**src/rtl/atm_pin_entry.sv**
```systemverilog
// atm_pin_entry: keypad PIN collection and verification ahead of the ATM
// controller. Digits are buffered while a card is present. ENTER triggers a
// one-cycle CHECK that either grants (pin_valid) or counts a failed attempt.
// The account locks after MAX_TRIES failures, and only reset releases it.
//
// Optional feature macro: PIN_TIMEOUT_EN. When it is defined, TIMEOUT_CYCLES
// consecutive key-free cycles in COLLECT count as a failed attempt. When it
// is undefined, no idle counter is built.
//
// Handshake: key_valid is a one-cycle strobe with no back-pressure. A key is
// consumed on the rising edge where key_valid=1, and only if the current
// state accepts keys. Otherwise the key is silently dropped.
// state_o exposes the FSM state for debug and checker binding.
module atm_pin_entry #(
    parameter int unsigned               PIN_DIGITS     = 4,
    parameter logic [4*PIN_DIGITS-1:0]   PIN_VALUE      = 16'h1234,
    parameter int unsigned               MAX_TRIES      = 3,
    parameter int unsigned               TIMEOUT_CYCLES = 16
) (
    input  logic       clk,
    input  logic       reset,
    input  logic       card_inserted,
    input  logic       key_valid,
    input  logic [3:0] key_code,
    output logic       pin_valid,
    output logic       pin_error,
    output logic       locked,
    output logic [2:0] digit_count,
    output logic [1:0] attempt_count,
    output logic [2:0] state_o
);

    localparam int unsigned BW       = 4 * PIN_DIGITS;
    localparam logic [2:0]  DIGITS_C = 3'(PIN_DIGITS);
    localparam logic [1:0]  TRIES_C  = 2'(MAX_TRIES);
    localparam logic [3:0]  KEY_CLR  = 4'hA;
    localparam logic [3:0]  KEY_ENT  = 4'hB;

    typedef enum logic [2:0] {
        S_IDLE    = 3'd0,
        S_COLLECT = 3'd1,
        S_CHECK   = 3'd2,
        S_GRANTED = 3'd3,
        S_LOCKED  = 3'd4
    } state_e;

    state_e        state_q, state_d;
    logic [BW-1:0] buf_q, buf_d;
    logic [2:0]    cnt_q, cnt_d;
    logic [1:0]    att_q, att_d;
    logic [1:0]    att_inc;
    logic          err_d;
    logic          fail;
    logic          is_digit;
    logic          timer_expire;

    assign is_digit = (key_code <= 4'd9);
    assign att_inc  = att_q + 2'd1;

`ifdef PIN_TIMEOUT_EN
    localparam int unsigned TW = (TIMEOUT_CYCLES > 1) ? $clog2(TIMEOUT_CYCLES) : 1;
    logic [TW-1:0] timer_q, timer_d;

    // The idle limit is reached when the last allowed key-free cycle also has no key.
    assign timer_expire = (state_q == S_COLLECT) && card_inserted && !key_valid
                          && (timer_q == TW'(TIMEOUT_CYCLES - 1));

    // The idle counter restarts on any key, on entry into COLLECT and after each expiry.
    always_comb begin
        timer_d = timer_q + 1'b1;
        if (state_q != S_COLLECT || state_d != S_COLLECT || key_valid || timer_expire) begin
            timer_d = '0;
        end
    end

    // Idle counter register.
    always_ff @(posedge clk or negedge reset) begin
        if (!reset) timer_q <= '0;
        else        timer_q <= timer_d;
    end
`else
    assign timer_expire = 1'b0;
`endif

    // Next-state logic. A failed attempt from CHECK or from a timeout shares one tail.
    always_comb begin
        state_d = state_q;
        buf_d   = buf_q;
        cnt_d   = cnt_q;
        att_d   = att_q;
        err_d   = 1'b0;
        fail    = 1'b0;
        case (state_q)
            S_IDLE: begin
                if (card_inserted) begin
                    state_d = S_COLLECT;
                    buf_d   = '0;
                    cnt_d   = '0;
                end
            end
            S_COLLECT: begin
                if (!card_inserted) begin
                    state_d = S_IDLE;
                    buf_d   = '0;
                    cnt_d   = '0;
                end else if (key_valid) begin
                    if (is_digit) begin
                        if (cnt_q < DIGITS_C) begin
                            buf_d = (buf_q << 4) | BW'(key_code);
                            cnt_d = cnt_q + 3'd1;
                        end
                    end else if (key_code == KEY_CLR) begin
                        buf_d = '0;
                        cnt_d = '0;
                    end else if (key_code == KEY_ENT) begin
                        state_d = S_CHECK;
                    end
                end else if (timer_expire) begin
                    fail = 1'b1;
                end
            end
            S_CHECK: begin
                if (!card_inserted) begin
                    state_d = S_IDLE;
                    buf_d   = '0;
                    cnt_d   = '0;
                end else if (cnt_q == DIGITS_C && buf_q == PIN_VALUE) begin
                    state_d = S_GRANTED;
                    att_d   = '0;
                end else begin
                    fail = 1'b1;
                end
            end
            S_GRANTED: begin
                if (!card_inserted) begin
                    state_d = S_IDLE;
                    buf_d   = '0;
                    cnt_d   = '0;
                end
            end
            S_LOCKED: begin
                state_d = S_LOCKED;
            end
            default: begin
                state_d = S_IDLE;
            end
        endcase
        if (fail) begin
            err_d   = 1'b1;
            att_d   = att_inc;
            buf_d   = '0;
            cnt_d   = '0;
            state_d = (att_inc == TRIES_C) ? S_LOCKED : S_COLLECT;
        end
    end

    // State and registered outputs. The level outputs are decoded from the next state.
    always_ff @(posedge clk or negedge reset) begin
        if (!reset) begin
            state_q   <= S_IDLE;
            buf_q     <= '0;
            cnt_q     <= '0;
            att_q     <= '0;
            pin_error <= 1'b0;
            pin_valid <= 1'b0;
            locked    <= 1'b0;
        end else begin
            state_q   <= state_d;
            buf_q     <= buf_d;
            cnt_q     <= cnt_d;
            att_q     <= att_d;
            pin_error <= err_d;
            pin_valid <= (state_d == S_GRANTED);
            locked    <= (state_d == S_LOCKED);
        end
    end

    assign digit_count   = cnt_q;
    assign attempt_count = att_q;
    assign state_o       = state_q;

endmodule

```
**config.mk**
```make
export PLATFORM = ihp-sg13g2
export DESIGN_NAME = atm_pin_entry
export DESIGN_NICKNAME = d
export VERILOG_FILES = /design/src/rtl/atm_pin_entry.sv
export SDC_FILE = /design/constraint.sdc
export NUM_CORES = 1
export LEC_CHECK = 0
export ABC_AREA = 1
export BUFFER_PORTS_ARGS = -buffer_cell sg13g2_buf_2
export CELL_PAD_IN_SITES_DETAIL_PLACEMENT = 2
export CELL_PAD_IN_SITES_GLOBAL_PLACEMENT = 2
export CORE_MARGIN = 22
export CORE_UTILIZATION = 37
export CTS_CLUSTER_DIAMETER = 80
export CTS_CLUSTER_SIZE = 5
export DETAILED_ROUTE_END_ITERATION = 12
export PLACE_DENSITY_LB_ADDON = 0.3
export SLEW_MARGIN = 20
export SYNTH_ARGS = -nofsm -noshare
export SYNTH_HDL_FRONTEND = slang
export SYNTH_SLANG_ARGS = --single-unit
```
**constraint.sdc**
```tcl
create_clock -name clk -period 1.4 [get_ports clk]
set_clock_uncertainty 0.1 [all_clocks]
set_input_delay 0.07 -clock clk [delete_from_list [all_inputs] [get_ports clk]]
set_output_delay 0.07 -clock clk [all_outputs]
set_load 0.005 [all_outputs]
```
==> results of run 1 <==
-- power by group --
group	switching, mW	internal [mW]
registers	0	0.992
clock network	0.166	0.137
logic	0.0192	0.0122
total	0.185	1.14
-- flip-flops by register name (all words and copies together), names as in the netlist --
| name | flops |
|---|---|
| pin_valid | 1 |
| state_o | 2 |
| locked | 1 |
| attempt_count | 2 |
| buf_q | 16 |
| digit_count | 3 |
| pin_error | 1 |
-- cell usage in the layout (no fill, tap or decap) --
master | Yosys | layout
a21o_1 | 1 | 1
a21oi_1 | 4 | 4
a22oi_1 | 1 | 1
buf_1 | 1 | 24
buf_2 | 1 | 19
buf_4 | 4 | 8
buf_8 | 2 | 5
dfrbpq_1 | 26 | 20
dfrbpq_2 | 0 | 6
dlygate4sd3_1 | 0 | 2
inv_1 | 15 | 17
inv_2 | 2 | 2
inv_4 | 1 | 1
nand2_1 | 40 | 40
nand2_2 | 17 | 17
nand2b_1 | 2 | 1
nand2b_2 | 0 | 1
nand3_1 | 22 | 22
nand3b_1 | 2 | 2
nand4_1 | 1 | 1
nor2_1 | 17 | 16
nor2_2 | 2 | 3
nor2b_1 | 10 | 10
nor3_1 | 2 | 1
nor3_2 | 0 | 1
o21ai_1 | 5 | 5
-- critical path: stages, from the launching register on --
cell and delay, ps:
dfrbpq_2 200, inv_1 50, nor2_1 60, nand2_1 70, nor3_2 120, nand2_2 80, nand2_2 60, nand2_1 50
nand2_1 50, nand2_2 80, buf_1 90, buf_4 100, nand3_1 50, nand2_1 60
-- worst max path at each step --
stage                         startpoint              to  depth (start not counted)
after floorplan           digit_count[2]  digit_count[0]                         13
after global placement    digit_count[2]       buf_q[11]                         13
after detailed placement  digit_count[2]  digit_count[2]                         13
after CTS                 digit_count[2]  digit_count[2]                         13
after global routing      digit_count[2]  digit_count[2]                         13
final                     digit_count[2]  digit_count[1]                         13
-- timing repair --
| item | in CTS | in global routing |
|---|---|---|
| hold buffers | 2 | 0 |
| setup endpoints to repair | 19 | 19 |
| hold endpoints to repair | 1 | 0 |
| pin swaps | 0 | 7 |
| setup buffers | 0 | 11 |
| gates resized for setup | 4 | 12 |
-- layout make-up --
class | count | area share [%]
Clock buffer | 5 | 2.33
Clock inverter | 2 | 0.349
Inverter | 18 | 3.43
Multi-Input combinational cell | 126 | 35.4
Sequential cell | 26 | 41.2
Timing Repair Buffer | 53 | 17.3
-- cell families after synthesis --
family	count (synthesis)
compound gates	11
buf+inv	26
flops	26
simple gates	115
-- per-stage QoR --
| stage | area (um2) | instances | power (mW) | setup TNS (ps) | worst slack, ps |
|---|---|---|---|---|---|
| 2_1_floorplan | 2590 | 178 | 1.01 | 0 | 204 |
| 3_3_place_gp | 2840 | 210 | 1.03 | 0 | 19.7 |
| 3_5_place_dp | 2840 | 210 | 1.03 | -835 | -109 |
| 4_1_cts | 2970 | 219 | 1.33 | 0 | 28.7 |
| 5_1_grt | 3120 | 230 | 1.36 | -219 | -38.7 |
| 6_report | 3120 | 230 | 1.33 | 0 | 56.5 |
-- metal layers --
layer	wire length, um	GRT usage, %	vias to the layer above
Metal5	0	0	-
Metal3	2440	7.86	15
Metal2	3680	13.0	609
Metal4	67	0	0
Metal1	-	-	682
==> insert_results.sql, run 1 <==
INSERT INTO impl_metrics (metric_group, metric, value, unit) VALUES
('sta', 'max_freq', '0.744', 'GHz'),
('yosys', 'synth_top_area_share', '49.2', '%'),
('layout', 'num-nets-final', '238', ''),
('floorplanning', 'die_width', '128', 'um'),
('yosys', 'synth_compound_gate_area_share', '4.06', '%'),
('global_routing', 'grt_total_usage', '5.05', '%'),
('sta', 'tightestPinTransition', '236', 'ps'),
('detailed_routing', 'avgViaCountPerCell', '5.68', ''),
('clock_tree', 'cts_sinks', '26', ''),
('placed_design', 'gp_routability_congestion', '0.489', ''),
('critical_path', 'cp_max_fo', '8', ''),
('power', 'cellLeakagePower', '225', 'nW'),
('layout', 'antenna_cells', '0', ''),
('clock_tree', 'cts.clk_slew.worst_paths', '50', 'ps'),
('critical_path', 'cp_data_required_time', '1380', 'ps'),
('critical_path', 'criticalPathCategory', 'register to register', ''),
('critical_path', 'reg2reg_from', 'digit_count[2]', ''),
('floorplanning', 'floorplan.rows', '21', ''),
('sta', 'slew_viol_final', '0', ''),
('critical_path', 'regToRegEndpoint', 'digit_count[1]', ''),
('sta', 'timing.final.crit_period', '1340', 'ps'),
('yosys', 'mux_contribution_to_synthesized_area', '0', '%'),
('power', 'power.ir.vdd_worst', '6.67', 'mV'),
('yosys', 'synth_seq_cells', '26', ''),
('run', 'cap_viol_max_count', '0', ''),
('yosys', 'synth_xor_xnor_area_share', '0', '%'),
('yosys', 'yosys.area.top_type', 'dfrbpq_1', ''),
('floorplanning', 'die_area', '16300', 'um2'),
('detailed_routing', 'drt-total-wl', '6.19', 'mm'),
('yosys', 'top_cell_types_by_occurrence_after_synthesis', 'nand2_1 (40), dfrbpq_1 (26), nand3_1 (22)', ''),
('detailed_routing', 'vias', '1306', ''),
('power', 'power.density', '425', 'nW/um2'),
('critical_path', 'reg2reg_depth', '13', ''),
('layout', 'flow.area_growth_from_synthesis', '20.4', '%'),
('global_routing', 'first_global_vias', '1405', ''),
('clock_tree', 'htreeDepth', '2', ''),
('yosys', 'synth_top_flop_cell', 'dfrbpq_1', ''),
('global_routing', 'grt_max_degree', '9', ''),
('placed_design', 'place_hpwl', '4.61', 'mm'),
('layout', 'multiInputGateArea', '1100', 'um2'),
('yosys', 'mappedNetlistNets', '186', ''),
('detailed_routing', 'antenna_violation_net_count_after_detailed_routing', '0', ''),
('yosys', 'synth-warning-count', '1', ''),
('sta', 'slew_headroom', '90.6', '%'),
('sta', 'final_period_utilization', '96.0', '%'),
('layout', 'finish.utilization', '47.1', '%'),
('detailed_routing', 'wl_per_cell', '26.9', 'um'),
('sta', 'hold_viol', '0', ''),
('clock_tree', 'clock_latency', '200', 'ps'),
('sta', 'holdWs', '8.84', 'ps'),
('global_routing', 'antenna_found_initial', '0', ''),
('yosys', 'synth_simple_gate_area_share', '38.0', '%'),
('critical_path', 'setup.worst_path.start_class', 'register', ''),
('clock_tree', 'ctsRootBufferMaster', 'buf_4', ''),
('yosys', 'cell_with_the_most_instances_after_synthesis', 'nand2_1', ''),
('outcome', 'status', 'finished, final reports clean', ''),
('clock_tree', 'cts_tree', 'done', ''),
('critical_path', 'reg2reg_slack', '60', 'ps'),
('critical_path', 'critical_path.endpoint_type', 'register', ''),
('yosys', 'post_synth_inst_count', '178', ''),
('sta', 'fanout_violations', '0', ''),
('floorplanning', 'n_tap_cell', '0', ''),
('floorplanning', 'floorplan.die.height', '128', 'um'),
('yosys', 'synthesis.area', '2590', 'um2'),
('yosys', 'post_synth_num_cell_types', '22', ''),
('critical_path', 'cp.arrival', '1320', 'ps'),
('detailed_routing', 'drc_violation_total_after_the_first_tritonroute_iteration', '34', ''),
('floorplanning', 'start_util', '39.1', '%'),
('layout', 'drive_gt1_share', '27.4', '%'),
('clock_tree', 'cts.path.max_buffers', '2', ''),
('global_routing', 'grt_first_pass_wirelength', '8.94', 'mm');
Note: power is estimated with default switching activity, not from simulation.
==> run 2: changes to the inputs <==
- CELL_PAD_IN_SITES_DETAIL_PLACEMENT: 2 -> default
- CELL_PAD_IN_SITES_GLOBAL_PLACEMENT: 2 -> default
- CORE_UTILIZATION: 37 -> 45
- SETUP_SLACK_MARGIN: default -> 0.1
==> run 2 against run 1 <==
Effect of this change:
- sequential power barely moved
- count of clock-buffer cells in the layout did not move
- register-to-register slack improved by 80 ps
- die area fell by 12%
- sequential share of layout area fell by 2.4 points
- maximum frequency rose by 5.9%
- clock power fell by 2%
- worst setup slack improved by 75 ps
- via count fell by 1.6%
- non-clock buffer count rose by 11
- critical path type unchanged
- highest routed layer unchanged
==> insert_results.sql, run 2 (same netlist as run 1, synthesis figures left out) <==
INSERT INTO impl_metrics (metric_group, metric, value, unit) VALUES
('outcome', 'status', 'finished, final reports clean', ''),
('detailed_routing', 'drt-total-wl', '4.81', 'mm'),
('clock_tree', 'cts.path.max_buffers', '2', ''),
('sta', 'final_period_utilization', '90.6', '%'),
('detailed_routing', 'drc_violation_total_after_the_first_tritonroute_iteration', '66', ''),
('floorplanning', 'design.core.area', '5410', 'um2'),
('power', 'netSwitchingFraction', '13.4', '%'),
('run', 'cap_viol_max_count', '0', ''),
('floorplanning', 'n_tap_cell', '0', ''),
('worst_hold_path', 'hold_class', 'input port to register', ''),
('floorplanning', 'floorplan.rows', '19', ''),
('clock_tree', 'clock_latency', '200', 'ps'),
('critical_path', 'criticalPathCategory', 'register to register', ''),
('sta', 'tightestPinTransition', '236', 'ps'),
('critical_path', 'worst_path_dominant_cell_family', 'simple AND/OR/NAND/NOR gates', ''),
('clock_tree', 'cts_tree', 'done', ''),
('detailed_routing', 'antenna_violation_net_count_after_detailed_routing', '0', ''),
('power', 'power_frac_seq', '75.3', '%'),
('layout', 'fillers', '294', ''),
('power', 'p_comb_share', '2.3', '%'),
('power', 'cellLeakagePower', '147', 'nW'),
('power', 'intPower', '1.14', 'mW'),
('power', 'overall_power_after_layout', '1.32', 'mW'),
('critical_path', 'cp_data_required_time', '1380', 'ps'),
('sta', 'rsz0062_at_grt', 'yes', ''),
('sta', 'max_freq', '0.789', 'GHz'),
('critical_path', 'setup.worst_path.start_class', 'register', ''),
('layout', 'drive_gt1_share', '38.6', '%'),
('global_routing', 'global_route.usage.metal4', '0', '%'),
('layout', 'antenna_cells', '0', ''),
('layout', 'finish.utilization', '61.5', '%'),
('global_routing', 'grt_busiest_layer', 'Metal2', ''),
('global_routing', 'grtUsagemetal2', '11.7', '%'),
('clock_tree', 'htreeDepth', '2', ''),
('placed_design', 'number_of_input_and_output_port_buffers_inserted', '18', ''),
('detailed_routing', 'wl_per_cell', '20.0', 'um'),
('layout', 'number_of_flip_flops_in_the_largest_register', '16', ''),
('sta', 'fanout_violations', '0', ''),
('layout', 'mostFrequentLayoutCells', 'nand2_2 (31), nand2_1 (26), buf_2 (26), buf_1 (26), nand3_1 (22)', ''),
('sta', 'hold_viol', '0', ''),
('floorplanning', 'die_area', '14400', 'um2'),
('critical_path', 'critical-path-max-stage-delay', '210', 'ps'),
('critical_path', 'critical_path.endpoint_type', 'register', ''),
('layout', 'num-nets-final', '249', ''),
('floorplanning', 'design.portCount', '19', ''),
('clock_tree', 'cts.clk_slew.worst_paths', '60', 'ps'),
('detailed_routing', 'detail_route.first_pass.iterations', '4', ''),
('power', 'net-switching-power', '0.176', 'mW'),
('floorplanning', 'floorplan.die.height', '120', 'um'),
('power', 'power.ir.vdd_worst', '2.21', 'mV'),
('layout', 'finish.instance_area', '3330', 'um2'),
('layout', 'multiInputGateArea', '1170', 'um2'),
('sta', 'final-setup-viol-count', '0', ''),
('global_routing', 'grt_total_usage', '4.57', '%'),
('layout', 'flow.area_growth_from_synthesis', '28.4', '%'),
('placed_design', 'total_cell_area_at_the_placement_stage', '2820', 'um2'),
('floorplanning', 'start_util', '47.9', '%'),
('detailed_routing', 'drcViolationCount', '0', ''),
('global_routing', 'grt_max_degree', '9', ''),
('sta', 'timing.setup.tns', '0', 'ps'),
('floorplanning', 'die_width', '120', 'um'),
('global_routing', 'antenna_found_initial', '0', ''),
('global_routing', 'grt_first_pass_wirelength', '7.30', 'mm'),
('clock_tree', 'ctsRootBufferMaster', 'buf_4', ''),
('global_routing', 'globalRoute.totalOverflow', '0', ''),
('clock_tree', 'cts_made_buffers', '5', ''),
('power', 'clockPowerShare', '22.4', '%'),
('layout', 'registers.top_by_ff_count', 'buf_q', ''),
('critical_path', 'path_common_cell', 'nand2_2', ''),
('placed_design', 'gp_routability_congestion', '0.507', ''),
('global_routing', 'first_global_vias', '1266', ''),
('critical_path', 'cp_max_fo', '4', ''),
('sta', 'holdWs', '31.2', 'ps'),
('critical_path', 'cp.arrival', '1240', 'ps'),
('placed_design', 'place_hpwl', '3.61', 'mm'),
('critical_path', 'cp.buffers_inverters', '3', ''),
('sta', 'slew_headroom', '90.6', '%'),
('critical_path', 'crit_chain', 'nor2_2 -> nand2_2 -> nor3_2 -> nand2_2 -> nand2_2 -> nand2_2 -> inv_2 -> nor2_2 -> nand2_2 -> buf_1 -> buf_8 -> nand2_1 -> nand2_1', ''),
('global_routing', 'grt_util_metal3', '7.18', '%'),
('critical_path', 'timing.critical_path.slowest_stage_cell', 'dfrbpq_1', ''),
('detailed_routing', 'avgViaCountPerCell', '5.33', ''),
('power', 'power.density', '396', 'nW/um2'),
('layout', 'final_common_cell', 'nand2_2', ''),
('sta', 'slew_viol_final', '0', ''),
('sta', 'timing.final.crit_period', '1270', 'ps'),
('detailed_routing', 'vias', '1285', ''),
('clock_tree', 'cts_sinks', '26', ''),
('layout', 'seq_area', '1290', 'um2');
-- run 2: cell count changes in the layout (fill, tap and decap cells not counted), moves of 3 or more --
| cell | change |
|---|---|
| nor2_2 | +5 |
| nand2_2 | +14 |
| nor2_1 | -5 |
| buf_8 | +3 |
| buf_2 | +7 |
| nand2_1 | -14 |
-- run 2: layout make-up --
type                    count  share of cell area (%)
clock buffers               5                    2.18
clock inverters             2                   0.327
repair buffers             64                    20.3
flip-flops and latches     26                    38.7
inverters                  18                    3.33
multi-input cells         126                    35.1
-- run 2: power by group through the flow --
stage	logic (mW)	clock network [mW]	registers, mW
after floorplan	0.00621	0	1.01
after global placement	0.0253	0	1.01
after detailed placement	0.0269	0	1.01
after CTS	0.0307	0.302	0.991
after global routing	0.0336	0.330	0.990
final	0.0305	0.295	0.992
-- run 2: what timing repair did --
action,4_1_cts,5_1_grt
setup buffers,8,14
pin swaps,3,12
gates resized for setup,6,41
hold endpoints to repair,4,0
hold buffers,3,0
endpoints found under the setup margin,19,19
-- run 2: worst register-to-register path: cells and delay by family (launching register included) --
kind	cells	stage delay, ps
buffers and inverters	3	210
AND/OR/NAND/NOR	10	630
flip-flops	1	210
-- run 2: path summary, 6_finish.rpt --
kind / slack [ps] / cells past startpoint / to / start
setup / recovery: 130 / 13 / buf_q[2] / buf_q[1]
max in group asynchronous: 390 / 4 / buf_q[10] / reset
setup reg to reg: 130 / 13 / buf_q[2] / buf_q[1]
hold / removal: 30 / 5 / buf_q[1] / key_code[1]
hold reg to reg: 190 / 2 / buf_q[10] / buf_q[10]
min in group asynchronous: 360 / 2 / state_o[1] / reset
-- run 2: routing by layer --
metal / routed length [um] / share of wire [%] / up-vias
Metal1: - / - / 707
Metal2: 2710 / 56 / 555
Metal3: 1990 / 41 / 23
Metal5: 0 / 0 / -
Metal4: 107 / 2.2 / 0
-- run 2: through the flow --
stage / setup WS [ps] / std cells
after global placement: 67.2 / 209
after detailed placement: 4.81 / 209
final: 132 / 241
after floorplan: 204 / 178
after CTS: 101 / 227
after global routing: 40.2 / 241
==> run 3: changes to the inputs <==
- GPL_ROUTABILITY_DRIVEN: default -> 0
- SETUP_SLACK_MARGIN: 0.1 -> 0.5
==> run 3 against run 2 <==
Effect of this change:
- clock power grew 5%
- sequential cell count is the same
- critical path type unchanged
- non-clock buffer count grew 27
- total power grew 1.3%
- routed wire length grew 22%
- largest cell class unchanged
- first-iteration DRC count grew 52%
- via count grew 20%
==> insert_results.sql, run 3 (same netlist as run 1, synthesis figures left out) <==
INSERT INTO impl_metrics (metric_group, metric, value, unit) VALUES
('sta', 'fanout_violations', '0', ''),
('detailed_routing', 'drcViolationCount', '0', ''),
('global_routing', 'first_global_vias', '1393', ''),
('worst_hold_path', 'hold_class', 'input port to register', ''),
('power', 'cellLeakagePower', '143', 'nW'),
('sta', 'max_freq', '0.744', 'GHz'),
('outcome', 'status', 'finished, final reports clean', ''),
('floorplanning', 'floorplan.rows', '19', ''),
('floorplanning', 'die_width', '120', 'um'),
('worst_hold_path', 'hp-start', 'key_code[0]', ''),
('placed_design', 'place_hpwl', '3.49', 'mm'),
('power', 'overall_power_after_layout', '1.34', 'mW'),
('detailed_routing', 'antenna_violation_net_count_after_detailed_routing', '0', ''),
('layout', 'mostFrequentLayoutCells', 'buf_1 (55), nand2_2 (31), buf_2 (28)', ''),
('sta', 'rsz0062_at_grt', 'yes', ''),
('layout', 'drive_gt1_share', '37.9', '%'),
('detailed_routing', 'metal2Wirelength', '3.26', 'mm'),
('sta', 'timing.final.crit_period', '1340', 'ps'),
('critical_path', 'path_common_cell', 'buf_1', ''),
('critical_path', 'reg2reg_from', 'buf_q[2]', ''),
('sta', 'timing.setup.tns', '0', 'ps'),
('clock_tree', 'cts_made_buffers', '5', ''),
('layout', 'num-nets-final', '276', ''),
('run', 'cap_viol_max_count', '0', ''),
('floorplanning', 'n_tap_cell', '0', ''),
('clock_tree', 'clock_latency', '200', 'ps'),
('critical_path', 'cp_data_required_time', '1380', 'ps'),
('detailed_routing', 'metal3WireLength', '2.19', 'mm'),
('detailed_routing', 'top_routing_layer_in_use', 'Metal5', ''),
('clock_tree', 'ctsRootBufferMaster', 'buf_4', ''),
('critical_path', 'crit_chain', 'nand3_1 -> nor3_2 -> nand2_2 -> nand2_2 -> buf_1 -> buf_1 -> buf_2 -> buf_1 -> inv_2 -> a22oi_1 -> o21ai_1', ''),
('sta', 'final-setup-viol-count', '0', ''),
('critical_path', 'cp_max_fo', '4', ''),
('clock_tree', 'cts.path.max_buffers', '2', ''),
('critical_path', 'timing.critical_path.slowest_stage_cell', 'dfrbpq_1', ''),
('critical_path', 'critical_path.endpoint_type', 'register', ''),
('floorplanning', 'die_area', '14400', 'um2'),
('detailed_routing', 'vias', '1536', ''),
('critical_path', 'timing.critical_path.from', 'buf_q[2]', ''),
('critical_path', 'critical-path-max-stage-delay', '220', 'ps'),
('floorplanning', 'design.portCount', '19', ''),
('clock_tree', 'htreeDepth', '2', ''),
('detailed_routing', 'drc_violation_total_after_the_first_tritonroute_iteration', '100', ''),
('detailed_routing', 'detail_route.first_pass.iterations', '4', ''),
('sta', 'slew_viol_final', '0', ''),
('critical_path', 'setup.worst_path.start_class', 'register', ''),
('global_routing', 'antenna_found_initial', '0', ''),
('global_routing', 'globalRoute.totalOverflow', '0', ''),
('placed_design', 'number_of_input_and_output_port_buffers_inserted', '18', ''),
('clock_tree', 'cts_sinks', '26', ''),
('layout', 'finish.instance_area', '3510', 'um2'),
('power', 'power.ir.vdd_worst', '3.31', 'mV'),
('detailed_routing', 'avgViaCountPerCell', '5.71', ''),
('layout', 'final_common_cell', 'buf_1', ''),
('layout', 'number_of_flip_flops_in_the_largest_register', '16', ''),
('global_routing', 'grt_total_usage', '5.58', '%'),
('power', 'power.density', '381', 'nW/um2'),
('critical_path', 'criticalPathCategory', 'register to register', ''),
('layout', 'registers.top_by_ff_count', 'buf_q', ''),
('critical_path', 'cp.arrival', '1320', 'ps'),
('sta', 'hold_viol', '0', ''),
('floorplanning', 'design.core.area', '5410', 'um2'),
('global_routing', 'grt_max_degree', '9', ''),
('layout', 'antenna_cells', '0', ''),
('global_routing', 'grt_first_pass_wirelength', '8.64', 'mm'),
('layout', 'flow.area_growth_from_synthesis', '35.3', '%'),
('clock_tree', 'cts.clk_slew.worst_paths', '50', 'ps'),
('floorplanning', 'start_util', '47.9', '%'),
('detailed_routing', 'detailroute.wirelength.metal4', '415', 'um'),
('sta', 'tightestPinTransition', '227', 'ps'),
('clock_tree', 'cts_tree', 'done', ''),
('detailed_routing', 'drt-total-wl', '5.89', 'mm'),
('sta', 'final_period_utilization', '96.0', '%'),
('placed_design', 'total_cell_area_at_the_placement_stage', '2770', 'um2'),
('floorplanning', 'floorplan.die.height', '120', 'um'),
('detailed_routing', 'wl_per_cell', '21.9', 'um'),
('sta', 'slew_headroom', '90.9', '%');
==> run 3: cell types whose count changed in the layout (fill, tap and decap cells not counted), sizes merged <==
cell,previous run,this run
buf,66,94
==> run 3: stage by stage <==
stage,util [%],hold WS [ps],setup slack [ps],instances
after global placement,51.2,176,56.5,203
after global routing,64.8,34.7,-25.9,269
after floorplan,-,67.0,235,178
final,64.8,27.5,55.5,269
after detailed placement,51.2,184,29.9,203
after CTS,62.7,21.8,131,262
==> run 3: layout make-up <==
type                            count  area [um2]
Multi-Input combinational cell    126        1180
Sequential cell                    26        1300
Inverter                           18         116
Fill cell                         270        1910
Timing Repair Buffer               91         818
Clock buffer                        6        79.8
Clock inverter                      2        10.9
==> run 3: report_power, final <==
group	total, mW	internal [mW]	switching [mW]
clock network	0.309	0.144	0.164
logic	0.0334	0.0147	0.0186
registers	0.993	0.993	0
==> run 3: per-layer routing <==
layer / GRT usage, % / vias to the layer above
Metal4: 0 / 2
Metal1: - / 760
Metal2: 15.5 / 688
Metal5: 0 / -
Metal3: 7.83 / 86
==> run 3: path summary, 6_finish.rpt <==
path / slack, ps / depth (start not counted) / to
worst max-delay path: 60 / 11 / state_o[0]
worst min-delay path: 30 / 4 / buf_q[0]
worst max register to register: 60 / 11 / state_o[0]
worst min register to register: 190 / 2 / buf_q[10]
max in group asynchronous: 520 / 3 / digit_count[1]
min in group asynchronous: 370 / 2 / state_o[1]
==> run 3: timing repair <==
action | 4_1_cts | 5_1_grt
setup endpoints to repair | 25 | 26
resized for setup | 33 | 22
endpoints found under the hold margin | 4 | 0
pin swaps | 8 | 10
setup buffers | 48 | 7
hold buffers | 3 | 0
==> run 3: worst max-delay path, delay by kind of cell (launching register included) <==
| family | cells | cell delay [ps] |
|---|---|---|
| simple gates | 4 | 390 |
| buf+inv | 5 | 330 |
| flops | 1 | 220 |
| compound gates | 2 | 170 |
